File: src/rtl/mem_access_ctrl.sv
// mem_access_ctrl: single-outstanding LDB/LDW/STB/STW initiator for the
// LC-3b block-RAM read/write port, with byte lanes and alignment checks.
//
// Ports:
//   clk, rst_n                    clock, async active-low reset
//   req_valid/req_ready           request handshake (ready only in IDLE)
//   req_we, req_byte              store/load, byte/word select
//   req_addr, req_wdata           byte address, store data
//   rsp_valid/rsp_ready           response handshake
//   rsp_data, rsp_err             load result / misaligned-word flag
//   mem_addr, mem_en              memory address and enable
//   mem_we_low, mem_we_high       byte-lane write enables
//   mem_wdata, mem_rdata          memory write / read data
module mem_access_ctrl #(
    parameter int MEM_LATENCY   = 1,
    parameter bit SIGN_EXT_BYTE = 1'b1
) (
    input  logic        clk,
    input  logic        rst_n,
    input  logic        req_valid,
    output logic        req_ready,
    input  logic        req_we,
    input  logic        req_byte,
    input  logic [15:0] req_addr,
    input  logic [15:0] req_wdata,
    output logic        rsp_valid,
    input  logic        rsp_ready,
    output logic [15:0] rsp_data,
    output logic        rsp_err,
    output logic [15:0] mem_addr,
    output logic        mem_en,
    output logic        mem_we_low,
    output logic        mem_we_high,
    output logic [15:0] mem_wdata,
    input  logic [15:0] mem_rdata
);

    typedef enum logic [1:0] {
        S_IDLE,
        S_ISSUE,
        S_CAPTURE,
        S_RESP
    } state_e;

    // ISSUE lasts MEM_LATENCY cycles; the counter runs down to zero.
    localparam logic [2:0] CNT_INIT = 3'(MEM_LATENCY - 1);

    state_e      state_q, state_d;
    logic [2:0]  cnt_q, cnt_d;
    logic        we_q, we_d;
    logic        byte_q, byte_d;
    logic        req_ready_q, req_ready_d;
    logic        rsp_valid_q, rsp_valid_d;
    logic [15:0] rsp_data_q, rsp_data_d;
    logic        rsp_err_q, rsp_err_d;
    logic [15:0] mem_addr_q, mem_addr_d;
    logic        mem_en_q, mem_en_d;
    logic        we_low_q, we_low_d;
    logic        we_high_q, we_high_d;
    logic [15:0] mem_wdata_q, mem_wdata_d;

    logic        accept;
    logic [7:0]  lane;
    logic [15:0] load_val;

    assign accept = req_valid & req_ready_q;

    // mem_addr_q still holds the request address while capturing.
    assign lane     = mem_addr_q[0] ? mem_rdata[15:8] : mem_rdata[7:0];
    assign load_val = byte_q
                    ? {{8{SIGN_EXT_BYTE & lane[7]}}, lane}
                    : mem_rdata;

    always_comb begin
        state_d     = state_q;
        cnt_d       = cnt_q;
        we_d        = we_q;
        byte_d      = byte_q;
        rsp_data_d  = rsp_data_q;
        rsp_err_d   = rsp_err_q;
        mem_addr_d  = mem_addr_q;
        mem_wdata_d = mem_wdata_q;
        we_low_d    = we_low_q;
        we_high_d   = we_high_q;

        unique case (state_q)
            S_IDLE: begin
                if (accept) begin
                    we_d   = req_we;
                    byte_d = req_byte;
                    if (!req_byte && req_addr[0]) begin
                        state_d    = S_RESP;
                        rsp_err_d  = 1'b1;
                        rsp_data_d = 16'h0000;
                    end else begin
                        state_d     = S_ISSUE;
                        cnt_d       = CNT_INIT;
                        rsp_err_d   = 1'b0;
                        mem_addr_d  = req_addr;
                        mem_wdata_d = req_byte
                                    ? {2{req_wdata[7:0]}}
                                    : req_wdata;
                        we_low_d    = req_we
                                    & (~req_byte | ~req_addr[0]);
                        we_high_d   = req_we
                                    & (~req_byte | req_addr[0]);
                    end
                end
            end
            S_ISSUE: begin
                // Write enables only in the first ISSUE cycle.
                we_low_d  = 1'b0;
                we_high_d = 1'b0;
                if (cnt_q == 3'd0) begin
                    state_d = S_CAPTURE;
                end else begin
                    cnt_d = cnt_q - 3'd1;
                end
            end
            S_CAPTURE: begin
                rsp_data_d = we_q ? 16'h0000 : load_val;
                state_d    = S_RESP;
            end
            S_RESP: begin
                if (rsp_ready) begin
                    state_d = S_IDLE;
                end
            end
            default: begin
                state_d = S_IDLE;
            end
        endcase

        // Registered outputs follow the state being entered.
        req_ready_d = (state_d == S_IDLE);
        mem_en_d    = (state_d == S_ISSUE);
        rsp_valid_d = (state_d == S_RESP);
    end

    always_ff @(posedge clk or negedge rst_n) begin
        if (!rst_n) begin
            state_q     <= S_IDLE;
            cnt_q       <= 3'd0;
            we_q        <= 1'b0;
            byte_q      <= 1'b0;
            req_ready_q <= 1'b1;
            rsp_valid_q <= 1'b0;
            rsp_data_q  <= 16'h0000;
            rsp_err_q   <= 1'b0;
            mem_addr_q  <= 16'h0000;
            mem_en_q    <= 1'b0;
            we_low_q    <= 1'b0;
            we_high_q   <= 1'b0;
            mem_wdata_q <= 16'h0000;
        end else begin
            state_q     <= state_d;
            cnt_q       <= cnt_d;
            we_q        <= we_d;
            byte_q      <= byte_d;
            req_ready_q <= req_ready_d;
            rsp_valid_q <= rsp_valid_d;
            rsp_data_q  <= rsp_data_d;
            rsp_err_q   <= rsp_err_d;
            mem_addr_q  <= mem_addr_d;
            mem_en_q    <= mem_en_d;
            we_low_q    <= we_low_d;
            we_high_q   <= we_high_d;
            mem_wdata_q <= mem_wdata_d;
        end
    end

    assign req_ready   = req_ready_q;
    assign rsp_valid   = rsp_valid_q;
    assign rsp_data    = rsp_data_q;
    assign rsp_err     = rsp_err_q;
    assign mem_addr    = mem_addr_q;
    assign mem_en      = mem_en_q;
    assign mem_we_low  = we_low_q;
    assign mem_we_high = we_high_q;
    assign mem_wdata   = mem_wdata_q;

endmodule

File: config.mk
export PLATFORM = ihp-sg13g2
export DESIGN_NAME = mem_access_ctrl
export DESIGN_NICKNAME = d
export VERILOG_FILES = /design/src/rtl/mem_access_ctrl.sv
export SDC_FILE = /design/constraint.sdc
export NUM_CORES = 1
export LEC_CHECK = 0
export BUFFER_PORTS_ARGS = -buffer_cell sg13g2_buf_4
export CORE_UTILIZATION = 49
export DETAILED_ROUTE_END_ITERATION = 10
export GPL_ROUTABILITY_DRIVEN = 0
export HOLD_SLACK_MARGIN = 0.05
export PLACE_DENSITY = 0.82
export SLEW_MARGIN = 30
export SYNTH_ARGS = -nofsm -noshare
export SYNTH_HDL_FRONTEND = slang
export SYNTH_SLANG_ARGS = --single-unit
File: constraint.sdc
create_clock -name clk -period 1.05 [get_ports clk]
set_input_delay 0.105 -clock clk [delete_from_list [all_inputs] [get_ports clk]]
set_output_delay 0.105 -clock clk [all_outputs]
set_load 0.005 [all_outputs]
==> flow_metrics.env, run 1 <==
export IMPL_violations="max-fanout violations"
export IMPL_fin_tns_setup_ns=0
export IMPL_fp_coreArea_mm2=0.009859
export IMPL_hold_viol_final=0
export IMPL_max_cap_violations=0
export IMPL_finalCritPeriodShare_pct=96.59
export IMPL_antenna_found_initial=0
export IMPL_min_path_type="in -> reg"
export IMPL_clock_sinks=61
export IMPL_grt_usage_pct=9.170
export IMPL_cellPowerDensity_mw_per_mm2=1196
export IMPL_max_slew_margin_pct=90.72
export IMPL_ys_seq_area_share_pct=60.22
export IMPL_rows=26
export IMPL_clock_skew_ns=0.006788
export IMPL_taps=0
export IMPL_syn_area_per_cell_um2=20.34
export IMPL_hold_path_end="rsp_data[1]"
export IMPL_start_util_pct=50.33
export IMPL_layout_drive_gt1_share_pct=32.81
export IMPL_yosys_area_top_type="dfrbpq_1"
export IMPL_yosysWarnings=1
export IMPL_start_kind="input port"
export IMPL_cellLeakagePower_nw=212.1
export IMPL_cts_tree="built"
export IMPL_firstDrtPassIters=4
export IMPL_cp_slowest_cell="dlygate4sd3_1"
export IMPL_worstHoldStart="mem_rdata[1]"
export IMPL_vdd_ir_drop_max_v=0.008100
export IMPL_yosysMostFrequentCell="dfrbpq_1"
export IMPL_end_kind="flip-flop"
export IMPL_clkTransAtPathRegs_ns=0.03
export IMPL_grt_overflow=0
export IMPL_ant_nets=0
export IMPL_die_area_mm2=0.01840
export IMPL_wirelength_mm=12.15
export IMPL_r2r_start="state_q[1]"
export IMPL_final_fill_count=343
export IMPL_grt_pass1_wl_mm=18.49
export IMPL_synthTopCellsByArea="dfrbpq_1 60%, mux2_1 9.9%, a21o_1 4.4%, a21oi_1 4.2%, nand2_1 3.4%"
export IMPL_pin_count=108
export IMPL_ys_seq_elements=61
export IMPL_drt_iter0_drc=182
export IMPL_insertion_delay_ns=0.33
export IMPL_rsz0062_at_grt="no"
export IMPL_root_buffer="buf_4"
export IMPL_htreeDepth=4
export IMPL_cp_data_required_time_ns=1.26
export IMPL_crit_type="in -> reg"
export IMPL_drv_fanout=1
export IMPL_syn_to_final_growth_pct=59.41
export IMPL_die_h_um=135.6
export IMPL_slowest_delay_ns=0.36
export IMPL_dp_hpwl_mm=8.461
export IMPL_r2r_cells=7
export IMPL_rr_endpoint="mem_wdata[2]"
export IMPL_cts_buffers=17
export IMPL_diodes=0
export IMPL_grt_max_degree=17
export IMPL_worst_ep_arrival_time_ns=1.22
export IMPL_critPathMaxFanout=8
export IMPL_grt_pass1_vias=2615
export IMPL_layout_nets=498
export IMPL_drt_vias_per_instance=5.658
export IMPL_drc_errors=0
export IMPL_synthesis_area_mm2=0.004962
export IMPL_synth_nets=298
export IMPL_setup_viol=0
export IMPL_syn_instance_count=244
export IMPL_vias=2518
export IMPL_fin_crit_ns=1.014
export IMPL_netlist_area_leader_share_pct=60.22
export IMPL_crit_path_frequent_cell="buf_4"
export IMPL_drv_slew=0
export IMPL_die_w_um=135.6
export IMPL_synthFlopType="dfrbpq_1"
export IMPL_cts_max_path_buffers=2
export IMPL_synth_distinct_cells=23
export IMPL_outcome="finished, violations left"
export IMPL_wl_per_cell_um=27.30
export IMPL_fin_ws_ns=0.03577
export IMPL_power_mw=9.463
export IMPL_fmax_mhz=986.0
export IMPL_io_buffers=107
export IMPL_worst_pin_slew_ns=0.2328
export IMPL_synthTopCellsByCount="61 x dfrbpq_1, 27 x mux2_1, 23 x a21oi_1, 23 x nand2_1, 17 x a21o_1"
export IMPL_pre_cts_slack_ns=0.04000
export IMPL_hold_path_depth=4
export IMPL_cp_cell_sequence="dlygate4sd3_1 -> buf_4 -> nand2b_1 -> nand3_1 -> buf_4 -> buf_4 -> buf_4 -> mux2_1"
export IMPL_r2r_setup_slack_ns=0.08
## cell families (layout without fill, tap and decap cells)
group / after synthesis / in the layout / synth area share, %
and+or+nand+nor: 79 / 79 / 13.57
DFF: 61 / 61 / 60.22
AOI/OAI and AO/OA: 58 / 58 / 11.92
muxes: 27 / 27 / 9.872
buffers and inverters: 19 / 220 / 4.424
## metal layers
layer | GRT usage [%] | wire length, um
Metal4 | 0 | 259
Metal2 | 24.98 | 6935
Metal3 | 13.10 | 4955
Metal5 | 0 | 0
## cell type report
cell class / count / area [um2] / area share, %
sequential: 61 / 2990 / 37.80
timing repair buffer: 196 / 2729 / 34.50
multi-input combinational: 164 / 1762 / 22.27
clock buffer: 17 / 391.9 / 4.954
inverter: 4 / 21.77 / 0.2752
clock inverter: 3 / 16.33 / 0.2064
## state kept, by name (all words and copies together) (netlist names), 2 cells and up
register   count
rsp_data      16
mem_addr      16
cnt_q          3
state_q        2
mem_wdata     16
## worst max-delay path by stage
stage | startpoint | end | slack [ns] | depth (start not counted)
2_1_floorplan | req_ready | rsp_data[8] | 0.20 | 6
3_3_place_gp | req_valid | mem_addr[7] | 0.05 | 6
3_5_place_dp | req_valid | mem_addr[7] | 0.04 | 6
4_1_cts | req_ready | mem_addr[0] | 0.02 | 5
5_1_grt | req_byte | mem_wdata[6] | 0.001 | 8
6_report | req_byte | mem_wdata[6] | 0.04 | 8
## placed cells by master (no fill, tap or decap), types with 7 or more instances in the layout
cell	Yosys	routed
dfrbpq_1	61	60
nand3_1	11	11
buf_8	3	18
nor2_1	10	10
buf_2	6	9
a21o_1	17	17
buf_4	4	113
inv_1	4	7
buf_1	2	24
mux2_1	27	27
o21ai_1	16	16
nor2b_1	12	11
nor3_1	9	9
a21oi_1	23	23
nand2_1	23	22
dlygate4sd3_1	0	49
## stage by stage
stage / utilization, % / hold WS (ns) / std cells / area (um2)
floorplan: - / 0.1788 / 244 / 4962
global placement: 67.19 / 0.2693 / 373 / 6624
detailed placement: 67.19 / 0.2708 / 373 / 6624
CTS: 79.61 / 0.05044 / 443 / 7849
global route: 80.24 / 0.06404 / 445 / 7911
finish: 80.24 / 0.06156 / 445 / 7911
## report_power, final
group          total [mW]  internal, mW  switching [mW]
logic                2.73          1.71            1.02
registers            4.93          4.53           0.405
clock network        1.80          1.15           0.647
## what timing repair did
item                                    4_1_cts  5_1_grt
hold buffers                                 50        0
endpoints found under the hold margin        53        0
endpoints found under the setup margin        0       22
setup buffers                                 0        3
resized for setup                             0       11
## worst max-delay path, delay by kind of cell
kind          cells  cell delay (ns)
buf+inv           5             0.78
mux               1             0.17
simple gates      2             0.16
Note: power is estimated with default switching activity, not from simulation.
==> run 2, diff against run 1 <==
- BUFFER_PORTS_ARGS: -buffer_cell sg13g2_buf_4 -> not set
- DONT_BUFFER_PORTS: not set -> 1
- PLACE_DENSITY: 0.82 -> 0.69
==> flow_metrics.env, run 2 (synthesized netlist as in run 1, its figures left out) <==
export IMPL_end_kind="flip-flop"
export IMPL_cts_max_path_buffers=2
export IMPL_dp_hpwl_mm=6.797
export IMPL_drc_errors=0
export IMPL_critPathMaxFanout=8
export IMPL_fp_coreArea_mm2=0.009859
export IMPL_cellLeakagePower_nw=280.0
export IMPL_outcome="finished, violations left"
export IMPL_ant_nets=0
export IMPL_grt_max_degree=62
export IMPL_grt_pass1_wl_mm=15.52
export IMPL_wirelength_mm=10.24
export IMPL_vias=2000
export IMPL_diodes=0
export IMPL_wl_per_cell_um=31.50
export IMPL_htreeDepth=4
export IMPL_final_common_cell="dfrbpq_1"
export IMPL_root_buffer="buf_4"
export IMPL_grt_overflow=0
export IMPL_min_path_type="in -> async"
export IMPL_clkTransAtPathRegs_ns=0.03
export IMPL_syn_to_final_growth_pct=25.48
export IMPL_firstDrtPassIters=4
export IMPL_rows=26
export IMPL_slowest_delay_ns=0.43
export IMPL_max_cap_violations=0
export IMPL_layout_nets=378
export IMPL_mostFrequentLayoutCells="61 x dfrbpq_1, 51 x dlygate4sd3_1, 27 x mux2_1, 23 x a21oi_1, 23 x nand2_1"
export IMPL_start_kind="input port"
export IMPL_fin_area_mm2=0.006227
export IMPL_grt_pass1_vias=2132
export IMPL_cp_slowest_cell="dlygate4sd3_1"
export IMPL_start_util_pct=50.33
export IMPL_placedInstanceArea_mm2=0.004942
export IMPL_clock_sinks=61
export IMPL_fin_crit_ns=1.009
export IMPL_pre_cts_slack_ns=0.06064
export IMPL_die_w_um=135.6
export IMPL_layout_drive_gt1_share_pct=8.000
export IMPL_finalCritPeriodShare_pct=96.14
export IMPL_cp_cell_sequence="dlygate4sd3_1 -> nand2b_1 -> nand3_1 -> buf_4 -> buf_1 -> mux2_1"
export IMPL_fmax_mhz=990.6
export IMPL_drv_slew=0
export IMPL_setup_viol=0
export IMPL_clock_skew_ns=0.004456
export IMPL_worst_pin_slew_ns=0.2800
export IMPL_violations="negative hold slack, max-fanout violations"
export IMPL_pin_count=108
export IMPL_drt_vias_per_instance=6.154
export IMPL_io_buffers=0
export IMPL_power_mw=8.252
export IMPL_cts_buffers=17
export IMPL_path_buf_inv=3
export IMPL_die_h_um=135.6
export IMPL_cellPowerDensity_mw_per_mm2=1325
export IMPL_crit_family="buffers and inverters"
export IMPL_die_area_mm2=0.01840
export IMPL_drt_iter0_drc=151
export IMPL_insertion_delay_ns=0.33
export IMPL_grt_usage_pct=7.987
export IMPL_holdWs_ns=-0.1262
export IMPL_max_slew_margin_pct=88.83
export IMPL_hold_viol_final=61
export IMPL_worst_ep_arrival_time_ns=1.22
export IMPL_antenna_found_initial=0
export IMPL_cts_tree="built"
export IMPL_taps=0
export IMPL_vdd_ir_drop_max_v=0.009035
export IMPL_cp_data_required_time_ns=1.26
export IMPL_hold_buffers=52
export IMPL_crit_type="in -> reg"
export IMPL_drv_fanout=1
export IMPL_fin_ws_ns=0.04056
==> run 2: worst paths after layout <==
path                       cells past startpoint       endpoint  slack [ns]           from
max                                            6   mem_wdata[5]        0.04    req_addr[0]
min                                            0    mem_addr[1]       -0.13          rst_n
max reg2reg                                    4   rsp_data[11]        0.08    mem_addr[0]
min reg2reg                                    2  mem_wdata[11]        0.30  mem_wdata[11]
max in group asynchronous                      0        rsp_err        1.13          rst_n
min in group clk                               4       cnt_q[0]        0.06       req_byte
==> run 2: repair_timing <==
action | CTS | global route
gates resized for setup | 0 | 1
endpoints found under the hold margin | 119 | 61
setup buffers | 0 | 2
endpoints found under the setup margin | 0 | 11
==> run 2: area by class of cell <==
cell class	instances	area (um2)
clock buffers	17	391.9
flip-flops and latches	61	2988
clock inverters	3	16.33
fillers	465	3632
inverters	4	21.77
multi-input cells	164	1755
repair buffers	76	1054
==> run 2: power breakdown <==
part | switching, mW | internal (mW)
Sequential | 0.490 | 4.53
Clock | 0.625 | 1.15
Combinational | 0.640 | 0.815
==> run 2: layer usage <==
metal	wire length, um	global-route usage [%]	vias up	part of all wire [%]
Metal2	5808	21.12	915	57
Metal4	110	0.1534	0	1.1
Metal1	-	-	1055	-
Metal3	4317	11.78	30	42
Metal5	0	0	-	0
==> run 2: per-stage QoR <==
step	setup TNS (ns)	hold slack [ns]	cells	util, %
final	0	-0.1262	325	63.16
after global routing	-0.02818	-0.1518	325	63.16
after CTS	0	-0.1256	322	62.88
after detailed placement	0	0.1926	250	50.13
after global placement	0	0.1887	250	50.13
after floorplan	0	0.1788	244	-
==> run 3, diff against run 2 <==
- CORE_ASPECT_RATIO: not set -> 2
- SETUP_SLACK_MARGIN: not set -> 0.15
==> flow_metrics.env, run 3 (synthesized netlist as in run 1, its figures left out) <==
export IMPL_cp_data_required_time_ns=1.22
export IMPL_critPathMaxFanout=5
export IMPL_antenna_found_initial=0
export IMPL_grt_pass1_vias=2131
export IMPL_hold_viol_final=61
export IMPL_drv_slew=0
export IMPL_cts_tree="built"
export IMPL_fin_crit_ns=0.9118
export IMPL_wl_metal2_mm=6.846
export IMPL_max_cap_violations=0
export IMPL_cellLeakagePower_nw=259.6
export IMPL_firstDrtPassIters=4
export IMPL_vdd_ir_drop_max_v=0.009467
export IMPL_pre_cts_slack_ns=0.06470
export IMPL_syn_to_final_growth_pct=40.44
export IMPL_finalCritPeriodShare_pct=86.83
export IMPL_io_buffers=0
export IMPL_final_common_cell="dfrbpq_1"
export IMPL_root_buffer="buf_8"
export IMPL_die_area_mm2=0.01882
export IMPL_end_kind="flip-flop"
export IMPL_cts_max_path_buffers=2
export IMPL_dp_hpwl_mm=7.298
export IMPL_setup_viol=0
export IMPL_die_h_um=177.3
export IMPL_drt_iter0_drc=127
export IMPL_taps=0
export IMPL_start_util_pct=50.28
export IMPL_min_path_type="in -> async"
export IMPL_fp_coreArea_mm2=0.009869
export IMPL_diodes=0
export IMPL_mostFrequentLayoutCells="57 x dfrbpq_1, 53 x dlygate4sd3_1, 27 x mux2_1, 21 x a21oi_1, 21 x nand2_1"
export IMPL_layout_drive_gt1_share_pct=17.61
export IMPL_clock_sinks=61
export IMPL_grt_overflow=0
export IMPL_route_metal3_wl_mm=3.936
export IMPL_r2r_start="req_ready"
export IMPL_grt_pass1_wl_mm=16.21
export IMPL_rsz0062_at_grt="yes"
export IMPL_max_slew_margin_pct=91.69
export IMPL_startpoint="req_ready"
export IMPL_crit_type="reg -> reg"
export IMPL_wirelength_mm=10.93
export IMPL_cellPowerDensity_mw_per_mm2=1419
export IMPL_fin_tns_setup_ns=0
export IMPL_rows=37
export IMPL_wl_per_cell_um=32.63
export IMPL_violations="negative hold slack, max-fanout violations"
export IMPL_ant_nets=0
export IMPL_grt_usage_pct=8.400
export IMPL_cts_buffers=17
export IMPL_worst_pin_slew_ns=0.2084
export IMPL_fmax_mhz=1097
export IMPL_layout_nets=388
export IMPL_holdWs_ns=-0.08456
export IMPL_vias=2082
export IMPL_drc_errors=0
export IMPL_clkTransAtPathRegs_ns=0.03
export IMPL_pin_count=108
export IMPL_drt_vias_per_instance=6.215
export IMPL_hold_buffers=53
export IMPL_drv_fanout=1
export IMPL_clock_skew_ns=0.004255
export IMPL_grt_max_degree=62
export IMPL_worst_ep_arrival_time_ns=1.08
export IMPL_start_kind="flip-flop"
export IMPL_die_w_um=106.2
export IMPL_htreeDepth=4
export IMPL_wl_metal4_um=147
export IMPL_fin_ws_ns=0.1382
export IMPL_insertion_delay_ns=0.29
export IMPL_outcome="finished, violations left"
[run 3: final cells by class]
class | count | area [um2]
timing repair buffer | 86 | 1354
clock buffer | 17 | 749.3
multi-input combinational | 164 | 1829
inverter | 4 | 25.40
sequential | 61 | 2996
fill | 386 | 2899
clock inverter | 3 | 16.33
[run 3: through the flow]
step                      util, %  instance area, um2  power [mW]  cells
final                       70.62                6969       9.888    335
after global routing        70.62                6969       10.31    335
after CTS                   67.53                6664       9.689    327
after detailed placement    50.43                4977       6.371    252
after floorplan                 -                4962       5.949    244
after global placement      50.43                4977       6.321    252
[run 3: repair_timing]
action                     in CTS  in global routing
hold endpoints to repair      116                 61
setup endpoints to repair      40                 45
pin swaps                       2                  8
setup buffers                   2                  8
gates resized for setup        10                 32
cloned                          0                  0
[run 3: worst paths after layout]
path                                 end  slack, ns  cells past startpoint
setup / recovery             mem_addr[1]       0.14                      6
hold / removal               mem_addr[4]      -0.08                      0
setup reg to reg             mem_addr[1]       0.14                      6
hold reg to reg            mem_wdata[14]       0.30                      2
max in group asynchronous       cnt_q[0]       1.07                      0
min in group clk            rsp_data[15]       0.11                      3
[run 3: critical path, stage by stage (launching register included)]
cell      delay, ns
dfrbpq_1       0.18
nor2b_2        0.09
nand3_1        0.11
buf_4          0.11
buf_16         0.08
buf_2          0.08
mux2_1         0.13
[run 3: routing by layer]
layer	global-route usage (%)	vias up	part of all wire, %
Metal4	0	0	1.3
Metal1	-	1074	-
Metal5	0	-	0
Metal2	24.65	981	63
Metal3	10.49	27	36
[run 3: where the power goes]
part / internal [mW] / switching, mW
registers: 4.55 / 0.525
clock network: 2.28 / 0.833
logic: 0.980 / 0.720
